### config.mk
export PLATFORM = ihp-sg13g2
export DESIGN_NAME = cond_branch_resolver
export DESIGN_NICKNAME = d
export VERILOG_FILES = /design/src/rtl/cond_branch_resolver.sv
export SDC_FILE = /design/constraint.sdc
export NUM_CORES = 1
export LEC_CHECK = 0
export ABC_AREA = 1
export BUFFER_PORTS_ARGS = -buffer_cell sg13g2_buf_4
export CORE_UTILIZATION = 47
export DETAILED_ROUTE_END_ITERATION = 6
export GPL_TIMING_DRIVEN = 0
export PLACE_DENSITY = 0.75
export SLEW_MARGIN = 25
export SYNTH_ARGS = -nofsm -noshare
export SYNTH_HDL_FRONTEND = slang
export SYNTH_SLANG_ARGS = --single-unit
### constraint.sdc
create_clock -name clk -period 2.1 [get_ports clk]
set_input_delay 0.105 -clock clk [delete_from_list [all_inputs] [get_ports clk]]
set_output_delay 0.105 -clock clk [all_outputs]
set_load 0.1 [all_outputs]
### src/rtl/cond_branch_resolver.sv
// -----------------------------------------------------------------------------
// cond_branch_resolver
//
// Purpose:
//   Holds the Z/N flags produced by the compare unit in Execute and resolves
//   conditional branches against them. A taken branch becomes a redirect
//   towards Fetch (valid/ready handshake). Once Fetch accepts it, a flush pulse
//   of fixed length squashes younger instructions. Saturating statistics
//   counters track resolved and taken branches.
//
// Ports:
//   clk           in   1        clock, all state updates on rising edge
//   rst_n         in   1        asynchronous active-low reset
//   flags_we      in   1        capture cmp_result MSB / cmp_zero into flags
//   cmp_result    in   DATA_W   A-B from compare unit (MSB is the N flag)
//   cmp_zero      in   1        zero flag from compare unit
//   br_valid      in   1        branch request valid
//   br_ready      out  1        branch can be accepted (IDLE only)
//   br_cond       in   3        branch condition code (see cond_e)
//   br_target     in   ADDR_W   redirect address if taken
//   redir_valid   out  1        redirect pending towards Fetch
//   redir_ready   in   1        Fetch accepts redirect
//   redir_target  out  ADDR_W   redirect address, stable while redir_valid
//   flush         out  1        squash younger instructions
//   flag_z        out  1        registered zero flag
//   flag_n        out  1        registered negative flag
//   taken_cnt     out  CNT_W    branches resolved taken (saturating)
//   resolved_cnt  out  CNT_W    branches resolved in total (saturating)
// -----------------------------------------------------------------------------
module cond_branch_resolver #(
  parameter int DATA_W    = 4,
  parameter int ADDR_W    = 8,
  parameter int FLUSH_CYC = 2,
  parameter int CNT_W     = 8
) (
  input  logic              clk,
  input  logic              rst_n,
  input  logic              flags_we,
  input  logic [DATA_W-1:0] cmp_result,
  input  logic              cmp_zero,
  input  logic              br_valid,
  output logic              br_ready,
  input  logic [2:0]        br_cond,
  input  logic [ADDR_W-1:0] br_target,
  output logic              redir_valid,
  input  logic              redir_ready,
  output logic [ADDR_W-1:0] redir_target,
  output logic              flush,
  output logic              flag_z,
  output logic              flag_n,
  output logic [CNT_W-1:0]  taken_cnt,
  output logic [CNT_W-1:0]  resolved_cnt
);

  // Flush counter only needs to hold FLUSH_CYC-1.
  localparam int              FC_W    = (FLUSH_CYC > 1) ? $clog2(FLUSH_CYC) : 1;
  localparam logic [FC_W-1:0] FC_LOAD = FC_W'(FLUSH_CYC - 1);

  typedef enum logic [1:0] {
    ST_IDLE     = 2'd0,
    ST_REDIRECT = 2'd1,
    ST_FLUSH    = 2'd2
  } state_e;

  typedef enum logic [2:0] {
    C_ALWAYS = 3'd0,
    C_EQ     = 3'd1,
    C_NE     = 3'd2,
    C_LT     = 3'd3,
    C_GE     = 3'd4,
    C_LE     = 3'd5,
    C_GT     = 3'd6,
    C_NEVER  = 3'd7
  } cond_e;

  state_e              state_q, state_d;
  logic                flag_z_q, flag_z_d;
  logic                flag_n_q, flag_n_d;
  logic                redir_valid_q, redir_valid_d;
  logic [ADDR_W-1:0]   redir_target_q, redir_target_d;
  logic                flush_q, flush_d;
  logic [FC_W-1:0]     flush_cnt_q, flush_cnt_d;
  logic [CNT_W-1:0]    taken_cnt_q, taken_cnt_d;
  logic [CNT_W-1:0]    resolved_cnt_q, resolved_cnt_d;

  logic                eff_z;
  logic                eff_n;
  logic                cond_true;
  logic                br_accept;

  // A branch resolved in the same cycle as a flag update must see the new
  // flags, otherwise a compare-then-branch pair would use stale state.
  assign eff_z = flags_we ? cmp_zero               : flag_z_q;
  assign eff_n = flags_we ? cmp_result[DATA_W-1]   : flag_n_q;

  always_comb begin
    cond_true = 1'b0;
    case (cond_e'(br_cond))
      C_ALWAYS: cond_true = 1'b1;
      C_EQ:     cond_true = eff_z;
      C_NE:     cond_true = ~eff_z;
      C_LT:     cond_true = eff_n;
      C_GE:     cond_true = ~eff_n;
      C_LE:     cond_true = eff_z | eff_n;
      C_GT:     cond_true = ~eff_z & ~eff_n;
      C_NEVER:  cond_true = 1'b0;
      default:  cond_true = 1'b0;
    endcase
  end

  // br_ready is a pure decode of the state register so it rises as soon as
  // reset is released (state is already IDLE).
  assign br_ready  = (state_q == ST_IDLE);
  assign br_accept = br_valid && (state_q == ST_IDLE);

  always_comb begin
    state_d        = state_q;
    flag_z_d       = flag_z_q;
    flag_n_d       = flag_n_q;
    redir_valid_d  = redir_valid_q;
    redir_target_d = redir_target_q;
    flush_d        = flush_q;
    flush_cnt_d    = flush_cnt_q;
    taken_cnt_d    = taken_cnt_q;
    resolved_cnt_d = resolved_cnt_q;

    // Flags are captured regardless of the branch state machine.
    if (flags_we) begin
      flag_z_d = cmp_zero;
      flag_n_d = cmp_result[DATA_W-1];
    end

    case (state_q)
      ST_IDLE: begin
        if (br_accept) begin
          if (resolved_cnt_q != {CNT_W{1'b1}}) begin
            resolved_cnt_d = resolved_cnt_q + CNT_W'(1);
          end
          if (cond_true) begin
            if (taken_cnt_q != {CNT_W{1'b1}}) begin
              taken_cnt_d = taken_cnt_q + CNT_W'(1);
            end
            redir_target_d = br_target;
            redir_valid_d  = 1'b1;
            state_d        = ST_REDIRECT;
          end
        end
      end

      ST_REDIRECT: begin
        // Waits for Fetch indefinitely; target is held untouched.
        if (redir_ready) begin
          redir_valid_d = 1'b0;
          flush_d       = 1'b1;
          flush_cnt_d   = FC_LOAD;
          state_d       = ST_FLUSH;
        end
      end

      ST_FLUSH: begin
        if (flush_cnt_q == '0) begin
          flush_d = 1'b0;
          state_d = ST_IDLE;
        end else begin
          flush_cnt_d = flush_cnt_q - FC_W'(1);
        end
      end

      default: begin
        state_d       = ST_IDLE;
        redir_valid_d = 1'b0;
        flush_d       = 1'b0;
      end
    endcase
  end

  always_ff @(posedge clk or negedge rst_n) begin
    if (!rst_n) begin
      state_q        <= ST_IDLE;
      flag_z_q       <= 1'b0;
      flag_n_q       <= 1'b0;
      redir_valid_q  <= 1'b0;
      redir_target_q <= '0;
      flush_q        <= 1'b0;
      flush_cnt_q    <= '0;
      taken_cnt_q    <= '0;
      resolved_cnt_q <= '0;
    end else begin
      state_q        <= state_d;
      flag_z_q       <= flag_z_d;
      flag_n_q       <= flag_n_d;
      redir_valid_q  <= redir_valid_d;
      redir_target_q <= redir_target_d;
      flush_q        <= flush_d;
      flush_cnt_q    <= flush_cnt_d;
      taken_cnt_q    <= taken_cnt_d;
      resolved_cnt_q <= resolved_cnt_d;
    end
  end

  assign redir_valid  = redir_valid_q;
  assign redir_target = redir_target_q;
  assign flush        = flush_q;
  assign flag_z       = flag_z_q;
  assign flag_n       = flag_n_q;
  assign taken_cnt    = taken_cnt_q;
  assign resolved_cnt = resolved_cnt_q;

endmodule

# --- After elaboration in Yosys (flattened, before gate mapping) ---
# Index checks and enable logic that the tools add are counted.
word_totals:
  inputBits: 21
  register_bits: 31
classes:
  n_eq_ne: 15
  add_sub_neg: 3
  n_reduce_logical: 11
  mux: 17
  n_bitwise: 6
op_table:
  columns: ["operator", "count"]
  rows:
  - ["$add 8x1->8 const B", 2]
  - ["$ne 8x8->1 const B", 2]
  - ["$eq 3x3->1 const B", 4]
  - ["$reduce_and 4->1", 3]
  - ["$reduce_and 3->1", 3]
  - ["$mux 1", 8]
  - ["$mux 2", 4]
  - ["$pmux 1 s8", 1]
  - ["$eq 3x2->1 const B", 2]
  - ["$pmux 1 s3", 2]
  - ["$pmux 2 s3", 1]
  - ["$ne 2x1->1 const B", 2]
  - ["$ne 2x2->1 const B", 2]
  - ["$not 1->1", 4]
  - ["$eq 3x1->1 const B", 1]
  - ["$logic_not 3->1", 1]
  - ["$eq 2x1->1 const B", 1]
  - ["$eq 2x2->1 const B", 1]
  - ["$logic_not 2->1", 1]
  - ["$pmux 1 s2", 1]
  - ["$reduce_and 2->1", 1]
  - ["$reduce_bool 2->1", 1]
  - ["$and 1x1->1", 1]
  - ["$logic_and 1x1->1", 1]
  - ["other kinds (2)", 2]

# --- Longest topological paths before layout ---
# Gate-level depths: netlist of run 1.
depth:
  word_depth: 7
  mapped_depth: 10
  depth_no_buf: 10

# --- Worst setup path after synthesis of run 1 ---
# Ideal clock, no wire load.
synth_path:
  path_kind: "reg2reg"
  startpoint: "register taken_cnt_q[0] (netlist: taken_cnt[0])"
  endpoint: "register taken_cnt_q[5] (netlist: taken_cnt[5])"
  setup_slack_ps: 631
  synth_period_minus_slack_ps: 1469
  t_arrival_ps: 1349
  path_buffers: 1
  stages_incl_launch_ff: 8
  cell_sequence: "dfrbpq_1 > nand3_1 > nor3_2 > nand4_1 > buf_4 > nand3_1 > nand2_1 > nand2_1"
synth_via:
  elab_chain_len: 2
  word_cells_on_any_way: 3
  cone_classes: "add/sub (1); eq/ne (1); reduce/logical (1)"
synth_lines:
  columns: ["element", "line_no", "source"]
  rows:
  - ["from (decl)", "83", "logic [CNT_W-1:0] taken_cnt_q, taken_cnt_d;"]
  - ["from (signal assigned)", "196", "taken_cnt_q <= taken_cnt_d;"]
  - ["parallel branches: the longest is 2 deep, another holds $add 8x1->8", null, null]
# Several ways; the timed one is not identified.
# A chain may end at the register's enable or synchronous reset.

# --- Final worst setup path of run 1 ---
layout_path:
  startpoint: "register state_q[0]"
  endpoint: "register taken_cnt_q[7] (netlist: taken_cnt[7])"
layout_via:
  elab_chain_len: 3
layout_lines:
  columns: ["element", "line_no", "source"]
  rows:
  - ["from (decl)", "76", "state_e state_q, state_d;"]
  - ["from (signal assigned)", "189", "state_q <= state_d;"]
  - ["$logic_not 2->1 *", "114, 133", null]
  - ["$logic_and 1x1->1", "114", "assign br_accept = br_valid && (state_q == ST_IDLE);"]
  - ["$reduce_and 4->1 (no line) *", null, null]
# Every way passes the cells marked *; elsewhere a longest branch is shown, timed or not.

==> flow_metrics.env, run 1 <==
export IMPL_synth_top_cell_by_area="dfrbpq_1"
export IMPL_diodes=0
export IMPL_io_pin_count=50
export IMPL_path_buf_inv=5
export IMPL_endpoint_kind="flip-flop"
export IMPL_arrival_ps=1590
export IMPL_finalWeightedCongestion=0.527
export IMPL_clkLatencyLatePin_ps=220
export IMPL_initial_core_util_pct=49.4
export IMPL_viasPerCell=5.41
export IMPL_drt_wl_total_mm=5.07
export IMPL_io_buffers=46
export IMPL_rows=19
export IMPL_netlist_top_cells_area="dfrbpq_1, nand2_1, o21ai_1"
export IMPL_taps=0
export IMPL_p_leak_nw=139
export IMPL_fin_nets=250
export IMPL_cts_resized=0
export IMPL_area_growth_pct=32.9
export IMPL_num_vias=1234
export IMPL_rsz0062_at_grt="false"
export IMPL_cts_hold_fix_buffers=0
export IMPL_hp_class="primary input to flip-flop"
export IMPL_cts_tree="done"
export IMPL_min_period_over_period_pct=71.9
export IMPL_syn_nets=184
export IMPL_die_area_um2=12100
export IMPL_antenna_found_initial=0
export IMPL_max_stage_delay_ps=220
export IMPL_vdd_drop_max_v=0.0121
export IMPL_worstPathCellList="nor2_2, nand2_1, inv_2, buf_1, nand2_2, buf_1, buf_4, buf_1, o21ai_1"
export IMPL_max_slew_margin_pct=89.9
export IMPL_yosysSeqAreaShare_pct=57.6
export IMPL_clock_path_buffers=2
export IMPL_grtUsageTotal_pct=6.30
export IMPL_htreeDepth=3
export IMPL_path_class="flip-flop to flip-flop"
export IMPL_path_max_fanout=8
export IMPL_layout_common_cells="buf_4, nand2_1, dfrbpq_1"
export IMPL_crit_required_ps=2180
export IMPL_finalSetupViolCount=0
export IMPL_clockRootBuffer="buf_4"
export IMPL_dp_cells=218
export IMPL_yosysTopAreaCellShare_pct=57.6
export IMPL_nFillCells=271
export IMPL_cp_common_cell="buf_1"
export IMPL_hold_viol=0
export IMPL_syn_area_per_cell_um2=16.2
export IMPL_start_kind="flip-flop"
export IMPL_critPathTopFamily="buffers and inverters"
export IMPL_first_pass_iters=4
export IMPL_wire_per_inst_um=22.3
export IMPL_clkTransAtPathRegs_ps=40
export IMPL_drv_fanout=0
export IMPL_hpwl_mm=4.09
export IMPL_power_density_nw_per_um2=763
export IMPL_die_h_um=110
export IMPL_final_common_cell="buf_4"
export IMPL_grt_max_degree=9
export IMPL_ys_seq_elements=31
export IMPL_final_cells=228
export IMPL_drive_above_1_share_pct=28.1
export IMPL_drcViolationCount=0
export IMPL_maxSlewViolCount=0
export IMPL_syn_inst=163
export IMPL_slowest_stage="dfrbpq_1"
export IMPL_finClkSkew_ps=4.31
export IMPL_outcome="completed"
export IMPL_cap_violations=0
export IMPL_fp_dieW_um=110
export IMPL_grt_pass1_vias=1274
export IMPL_synth_cell_area_um2=2640
export IMPL_postCtsSetupBuffers=0
export IMPL_setup_tns_final_ps=0
export IMPL_drtIter0Drc=56
export IMPL_synth_cell_types=19
export IMPL_worst_slew_pin_slew_ps=252
export IMPL_grt_first_pass_wirelength_mm=8.14
export IMPL_cts_inserted_buffers=9
export IMPL_overflow=0
export IMPL_antenna_left=0
export IMPL_ys_warn_count=1
export IMPL_fmax_mhz=662
export IMPL_coreArea_um2=5340
export IMPL_cts_sinks=31
export IMPL_fin_crit_ps=1510
==> synth_stat cells <==
library cell	number
a21oi_1	2
a22oi_1	2
buf_4	2
dfrbpq_1	31
inv_1	22
inv_2	2
nand2_1	46
nand2_2	3
nand3_1	8
nand3b_1	2
nand4_1	8
nor2_1	6
nor2_2	1
nor2b_1	2
nor3_1	1
nor3_2	1
o21ai_1	15
xnor2_1	5
xor2_1	4
==> metrics by stage <==
| step | power (mW) | worst slack [ps] | area (um2) | util (%) | hold slack [ps] |
|---|---|---|---|---|---|
| 2_1_floorplan | 2.05 | 631 | 2640 | - | 202 |
| 3_3_place_gp | 2.36 | 923 | 3310 | 61.9 | 280 |
| 3_5_place_dp | 2.40 | 620 | 3370 | 63.1 | 283 |
| 4_1_cts | 2.70 | 593 | 3510 | 65.6 | 50.1 |
| 5_1_grt | 2.79 | 425 | 3510 | 65.6 | 43.1 |
| 6_report | 2.68 | 589 | 3510 | 65.6 | 58.5 |
==> flip-flops by register name, summed over array words and instances, names as in the netlist <==
signal        count
redir_target      8
flush_cnt_q       1
flush             1
flag_z            1
flag_n            1
redir_valid       1
taken_cnt         8
state_q           2
resolved_cnt      8
==> power breakdown <==
part           switching (mW)  total, mW  internal (mW)
registers               0.108       1.19           1.08
logic                   0.876       1.19          0.318
clock network           0.133      0.291          0.158
total                    1.12       2.68           1.56
==> per-layer routing <==
layer | vias to the layer above | wire, um | share of wire (%) | track usage [%]
Metal1 | 679 | - | - | -
Metal2 | 539 | 2860 | 56 | 16.9
Metal3 | 16 | 2130 | 42 | 9.35
Metal4 | 0 | 76 | 1.5 | 0
Metal5 | - | 0 | 0 | 0
==> tightest hold or removal path, stage by stage <==
cell and delay [ps]:
buf_4 60, inv_1 30, o21ai_1 50
==> cells by family (layout without fill, tap and decap cells) <==
group,count (synthesis),after routing,share of synthesized area [%]
and+or+nand+nor,78,78,24.6
DFF,31,31,57.6
buffers and inverters,26,91,6.19
AOI/OAI and AO/OA,19,19,6.67
xor gates and xnor gates,9,9,4.95
==> worst paths after layout <==
path | startpoint | endpoint | slack (ps) | cells after the start
worst max-delay path | state_q[0] | taken_cnt[7] | 590 | 9
worst min-delay path | br_target[4] | redir_target[4] | 60 | 3
worst max register to register | state_q[0] | taken_cnt[7] | 590 | 9
worst min register to register | resolved_cnt[3] | resolved_cnt[3] | 300 | 1
max in group asynchronous | rst_n | resolved_cnt[4] | 1590 | 3
min in group asynchronous | rst_n | taken_cnt[7] | 200 | 2
==> cell type report <==
cell class / instances / area (um2) / share of cell area (%)
multi-input cells: 106 / 956 / 27.3
flip-flops and latches: 31 / 1520 / 43.3
repair buffers: 55 / 733 / 20.9
clock buffers: 9 / 131 / 3.72
plain buffers: 2 / 29.0 / 0.828
inverters: 24 / 134 / 3.83
clock inverters: 1 / 5.44 / 0.155
Power figures use the tool's default switching activity.
==> inputs of run 2 (changes only) <==
--- a/config.mk
+++ b/config.mk
@@ -7,10 +7,10 @@
 export LEC_CHECK = 0
 export ABC_AREA = 1
 export BUFFER_PORTS_ARGS = -buffer_cell sg13g2_buf_4
-export CORE_UTILIZATION = 47
+export CORE_UTILIZATION = 46
 export DETAILED_ROUTE_END_ITERATION = 6
 export GPL_TIMING_DRIVEN = 0
-export PLACE_DENSITY = 0.75
+export PLACE_DENSITY = 0.77
 export SLEW_MARGIN = 25
 export SYNTH_ARGS = -nofsm -noshare
 export SYNTH_HDL_FRONTEND = slang
==> constraint.sdc (replaced) <==
create_clock -name clk -period 1.3 [get_ports clk]
set_input_delay 0.065 -clock clk [delete_from_list [all_inputs] [get_ports clk]]
set_output_delay 0.065 -clock clk [all_outputs]
set_load 0.1 [all_outputs]
==> run 2 against run 1 <==
Effect of this change:
- hold slack got worse by 42 ps
- critical path depth decreased by 2
- final cell count increased by 5.7%
- routed wire length increased by 7.7%
- setup slack got worse by 480 ps
- maximum frequency increased by 26%
- critical endpoint is now taken_cnt[6]
- clock skew about the same
- global-route usage increased by 0.091 points
- combinational power increased by 68%
- sequential power increased by 64%
==> flow_metrics.env, run 2 (synthesized netlist as in run 1, its figures left out) <==
export IMPL_outcome="completed"
export IMPL_first_pass_iters=4
export IMPL_final_core_util_pct=68.3
export IMPL_num_vias=1309
export IMPL_die_h_um=111
export IMPL_hpwl_mm=4.27
export IMPL_endpoint_kind="flip-flop"
export IMPL_finalSetupViolCount=0
export IMPL_arrival_ps=1290
export IMPL_area_growth_pct=40.1
export IMPL_p_leak_nw=137
export IMPL_htreeDepth=3
export IMPL_dp_cells=218
export IMPL_worst_slew_pin_slew_ps=278
export IMPL_cts_inserted_buffers=9
export IMPL_grtUsageTotal_pct=6.39
export IMPL_gr_usage_metal3_pct=10.1
export IMPL_metal3WireLength_mm=2.47
export IMPL_drt_wl_total_mm=5.46
export IMPL_finClkSkew_ps=4.61
export IMPL_max_slew_margin_pct=88.9
export IMPL_antenna_left=0
export IMPL_grt_first_pass_wirelength_mm=8.45
export IMPL_antenna_found_initial=0
export IMPL_io_buffers=46
export IMPL_fmax_mhz=837
export IMPL_grt_use_metal2_pct=16.3
export IMPL_path_max_fanout=8
export IMPL_drtIter0Drc=55
export IMPL_metal4WireLength_um=48
export IMPL_drcViolationCount=0
export IMPL_wire_per_inst_um=22.7
export IMPL_drive_above_1_share_pct=33.2
export IMPL_crit_required_ps=1400
export IMPL_path_class="flip-flop to flip-flop"
export IMPL_layout_common_cells="buf_4, nand2_1, inv_1, dfrbpq_1, buf_1"
export IMPL_grt_max_degree=9
export IMPL_hold_viol=0
export IMPL_initial_core_util_pct=48.7
export IMPL_fin_crit_ps=1200
export IMPL_clkTransAtPathRegs_ps=40
export IMPL_final_common_cell="buf_4"
export IMPL_min_period_over_period_pct=91.9
export IMPL_clkLatencyLatePin_ps=220
export IMPL_fp_dieW_um=111
export IMPL_rows=19
export IMPL_die_area_um2=12300
export IMPL_taps=0
export IMPL_diodes=0
export IMPL_cts_tree="done"
export IMPL_wl_metal2_mm=2.95
export IMPL_fin_nets=257
export IMPL_clockRootBuffer="buf_4"
export IMPL_viasPerCell=5.43
export IMPL_hp_class="primary input to flip-flop"
export IMPL_grt_pass1_vias=1346
export IMPL_cts_sinks=31
export IMPL_overflow=0
export IMPL_vdd_drop_max_v=0.00986
export IMPL_cap_violations=0
export IMPL_clock_path_buffers=2
export IMPL_final_cells=241
export IMPL_start_kind="flip-flop"
export IMPL_finalWeightedCongestion=0.521
export IMPL_grt_busiest_layer="Metal2"
export IMPL_coreArea_um2=5410
export IMPL_maxSlewViolCount=0
export IMPL_use_metal4_pct=0
export IMPL_power_density_nw_per_um2=1220
export IMPL_drv_fanout=0
export IMPL_io_pin_count=50
run 2: area by class of cell:
type                       instances  area (um2)
fill                             262        1720
sequential                        31        1530
multi-input combinational        106         971
timing repair buffer              62         849
clock buffer                      15         174
inverter                          24         134
buffer                             2        29.0
clock inverter                     1        5.44
run 2: power breakdown:
group	switching (mW)	total, mW	internal [mW]
sequential	0.179	1.95	1.77
clock	0.234	0.541	0.307
combinational	1.44	2.00	0.561
total	1.86	4.49	2.63
run 2: metrics by stage:
| stage | power, mW | setup WS (ps) | area (um2) | setup TNS [ps] | hold slack (ps) |
|---|---|---|---|---|---|
| 2_1_floorplan | 3.34 | 15.9 | 2660 | 0 | 162 |
| 3_3_place_gp | 3.86 | 145 | 3320 | 0 | 238 |
| 3_5_place_dp | 3.91 | -192 | 3390 | -1430 | 241 |
| 4_1_cts | 4.47 | 14.7 | 3590 | 0 | 4.36 |
| 5_1_grt | 4.66 | -7.49 | 3700 | -7.49 | 6.71 |
| 6_report | 4.49 | 105 | 3700 | 0 | 16.6 |
run 2: worst paths after layout:
path / start / end / slack, ps / depth (start not counted)
max: taken_cnt[0] / taken_cnt[6] / 100 / 7
min: br_target[1] / redir_target[1] / 20 / 3
max reg2reg: taken_cnt[0] / taken_cnt[6] / 100 / 7
min reg2reg: resolved_cnt[1] / resolved_cnt[1] / 290 / 1
max in group asynchronous: rst_n / redir_target[5] / 600 / 4
min in group asynchronous: rst_n / resolved_cnt[4] / 150 / 2
run 2: critical path, cell delays in order (launching register included):
cell      delay (ps)
dfrbpq_2         220
nand3_1          190
nor3_2           150
nand4_1          120
buf_4            130
nand3_1          140
nand2_1           80
nand2_1           50
run 2: timing repair:
action / CTS / global route
gates resized for setup: 6 / 7
pin swaps: 0 / 2
setup endpoints to repair: 9 / 18
hold buffers: 0 / 2
endpoints found under the hold margin: 0 / 2
setup buffers: 0 / 5
run 2: metal layers:
metal / vias to the layer above / share of wire, %
Metal4: 0 / 0.88
Metal3: 19 / 45
Metal2: 593 / 54
Metal1: 697 / -
Metal5: - / 0
==> inputs of run 3 (changes only) <==
--- a/config.mk
+++ b/config.mk
@@ -7,10 +7,12 @@
 export LEC_CHECK = 0
 export ABC_AREA = 1
 export BUFFER_PORTS_ARGS = -buffer_cell sg13g2_buf_4
-export CORE_UTILIZATION = 46
+export CELL_PAD_IN_SITES_DETAIL_PLACEMENT = 1
+export CELL_PAD_IN_SITES_GLOBAL_PLACEMENT = 1
+export CORE_UTILIZATION = 36
 export DETAILED_ROUTE_END_ITERATION = 6
 export GPL_TIMING_DRIVEN = 0
-export PLACE_DENSITY = 0.77
+export PLACE_DENSITY_LB_ADDON = 0.1
 export SLEW_MARGIN = 25
 export SYNTH_ARGS = -nofsm -noshare
 export SYNTH_HDL_FRONTEND = slang
==> run 3 against run 2 <==
Effect of this change:
- critical path depth unchanged
- clock power shrank 1%
- register-to-register slack is essentially flat
- utilization fell by 16 points
- largest cell class unchanged
- largest power group unchanged
==> flow_metrics.env, run 3 (synthesized netlist as in run 1, its figures left out) <==
export IMPL_outcome="completed"
export IMPL_clkLatencyLatePin_ps=220
export IMPL_finClkSkew_ps=2.86
export IMPL_grt_max_degree=9
export IMPL_cts_inserted_buffers=9
export IMPL_drive_above_1_share_pct=33.2
export IMPL_fmax_mhz=828
export IMPL_grt_pass1_vias=1373
export IMPL_netSwitchingPower_mw=1.86
export IMPL_crit_required_ps=1400
export IMPL_clock_path_buffers=2
export IMPL_diodes=0
export IMPL_grt_first_pass_wirelength_mm=8.86
export IMPL_metal3WireLength_mm=2.52
export IMPL_path_max_fanout=8
export IMPL_wire_per_inst_um=23.9
export IMPL_finalSetupViolCount=0
export IMPL_fin_crit_ps=1210
export IMPL_p_seq_share_pct=43.5
export IMPL_start_kind="flip-flop"
export IMPL_max_slew_margin_pct=88.6
export IMPL_coreArea_um2=7070
export IMPL_viasPerCell=5.41
export IMPL_path_class="flip-flop to flip-flop"
export IMPL_fp_dieW_um=121
export IMPL_drtIter0Drc=41
export IMPL_initial_core_util_pct=37.3
export IMPL_p_clk_share_pct=11.9
export IMPL_taps=0
export IMPL_maxSlewViolCount=0
export IMPL_min_period_over_period_pct=92.9
export IMPL_area_growth_pct=41.3
export IMPL_fin_nets=261
export IMPL_finalWeightedCongestion=0.556
export IMPL_drcViolationCount=0
export IMPL_first_pass_iters=4
export IMPL_cts_tree="done"
export IMPL_vdd_drop_max_v=0.0116
export IMPL_final_core_util_pct=52.8
export IMPL_worst_slew_pin_slew_ps=287
export IMPL_power_density_nw_per_um2=1200
export IMPL_hpwl_mm=4.48
export IMPL_nFillCells=477
export IMPL_clockRootBuffer="buf_4"
export IMPL_die_area_um2=14500
export IMPL_worst_slack_ps=91.9
export IMPL_drv_fanout=0
export IMPL_endpoint_kind="flip-flop"
export IMPL_overflow=0
export IMPL_cts_sinks=31
export IMPL_layout_common_cells="buf_4, nand2_1, inv_1"
export IMPL_num_vias=1319
export IMPL_antenna_found_initial=0
export IMPL_place_ws_ps=-240
export IMPL_antenna_left=0
export IMPL_drt_wl_total_mm=5.84
export IMPL_final_common_cell="buf_4"
export IMPL_cap_violations=0
export IMPL_htreeDepth=3
export IMPL_rows=22
export IMPL_p_leak_nw=213
export IMPL_die_h_um=121
export IMPL_hold_viol=0
export IMPL_io_buffers=46
export IMPL_p_sw_share_pct=41.4
export IMPL_grtUsageTotal_pct=5.79
export IMPL_metal4WireLength_um=126
export IMPL_io_pin_count=50
export IMPL_arrival_ps=1310
export IMPL_wl_metal2_mm=3.19
export IMPL_p_comb_share_pct=44.7
export IMPL_clkTransAtPathRegs_ps=40
export IMPL_p_int_mw=2.63
export IMPL_hp_class="primary input to flip-flop"
==> run 3: what timing repair did <==
item,4_1_cts,5_1_grt
endpoints found under the hold margin,0,2
setup buffers,1,8
endpoints found under the setup margin,14,15
hold buffers,0,2
resized for setup,7,8
pin swaps,1,5
==> run 3: power by group through the flow <==
stage	Clock [mW]	Sequential (mW)	Combinational, mW
3_5_place_dp	0	1.97	1.96
4_1_cts	0.549	1.95	1.98
3_3_place_gp	0	1.94	1.92
2_1_floorplan	0	2.93	0.405
6_report	0.533	1.95	2.00
5_1_grt	0.594	1.99	2.09
==> run 3: layout make-up <==
| cell class | count | area [um2] | area share, % |
|---|---|---|---|
| repair buffers | 66 | 887 | 23.8 |
| plain buffers | 2 | 29.0 | 0.779 |
| inverters | 24 | 134 | 3.60 |
| clock buffers | 14 | 167 | 4.48 |
| clock inverters | 1 | 5.44 | 0.146 |
| flip-flops and latches | 31 | 1530 | 41.2 |
| multi-input cells | 106 | 971 | 26.0 |
==> run 3: metal layers <==
layer / part of all wire (%) / up-vias / GRT usage [%]
Metal1: - / 703 / -
Metal2: 55 / 587 / 15.0
Metal3: 43 / 29 / 8.90
Metal4: 2.2 / 0 / 0
Metal5: 0 / - / 0
==> run 3: path summary, 6_finish.rpt <==
kind	from	endpoint	slack, ps	cells past startpoint
max in group asynchronous	rst_n	redir_target[4]	570	4
worst max-delay path	taken_cnt[0]	taken_cnt[0]	90	7
worst min register to register	redir_target[7]	redir_target[7]	290	2
min in group asynchronous	rst_n	taken_cnt[6]	160	2
worst min-delay path	br_target[2]	redir_target[2]	10	3
worst max register to register	taken_cnt[0]	taken_cnt[0]	90	7
==> run 3: per-stage QoR <==
stage | setup TNS (ps) | power, mW | instances | cell area, um2 | hold WS, ps
final | 0 | 4.49 | 244 | 3730 | 14.0
after global routing | -69.4 | 4.67 | 244 | 3730 | 0.195
after CTS | 0 | 4.48 | 234 | 3590 | 7.95
after detailed placement | -1790 | 3.92 | 218 | 3390 | 243
after global placement | 0 | 3.86 | 209 | 3320 | 239
after floorplan | 0 | 3.34 | 163 | 2660 | 162
==> run 3: critical path: stages (launching register included) <==
cell      delay (ps)
dfrbpq_2         220
nand3_1          170
nor3_2           150
nand4_1          140
buf_4            130
nand3_1          130
nand2_1           90
nand2_1           40
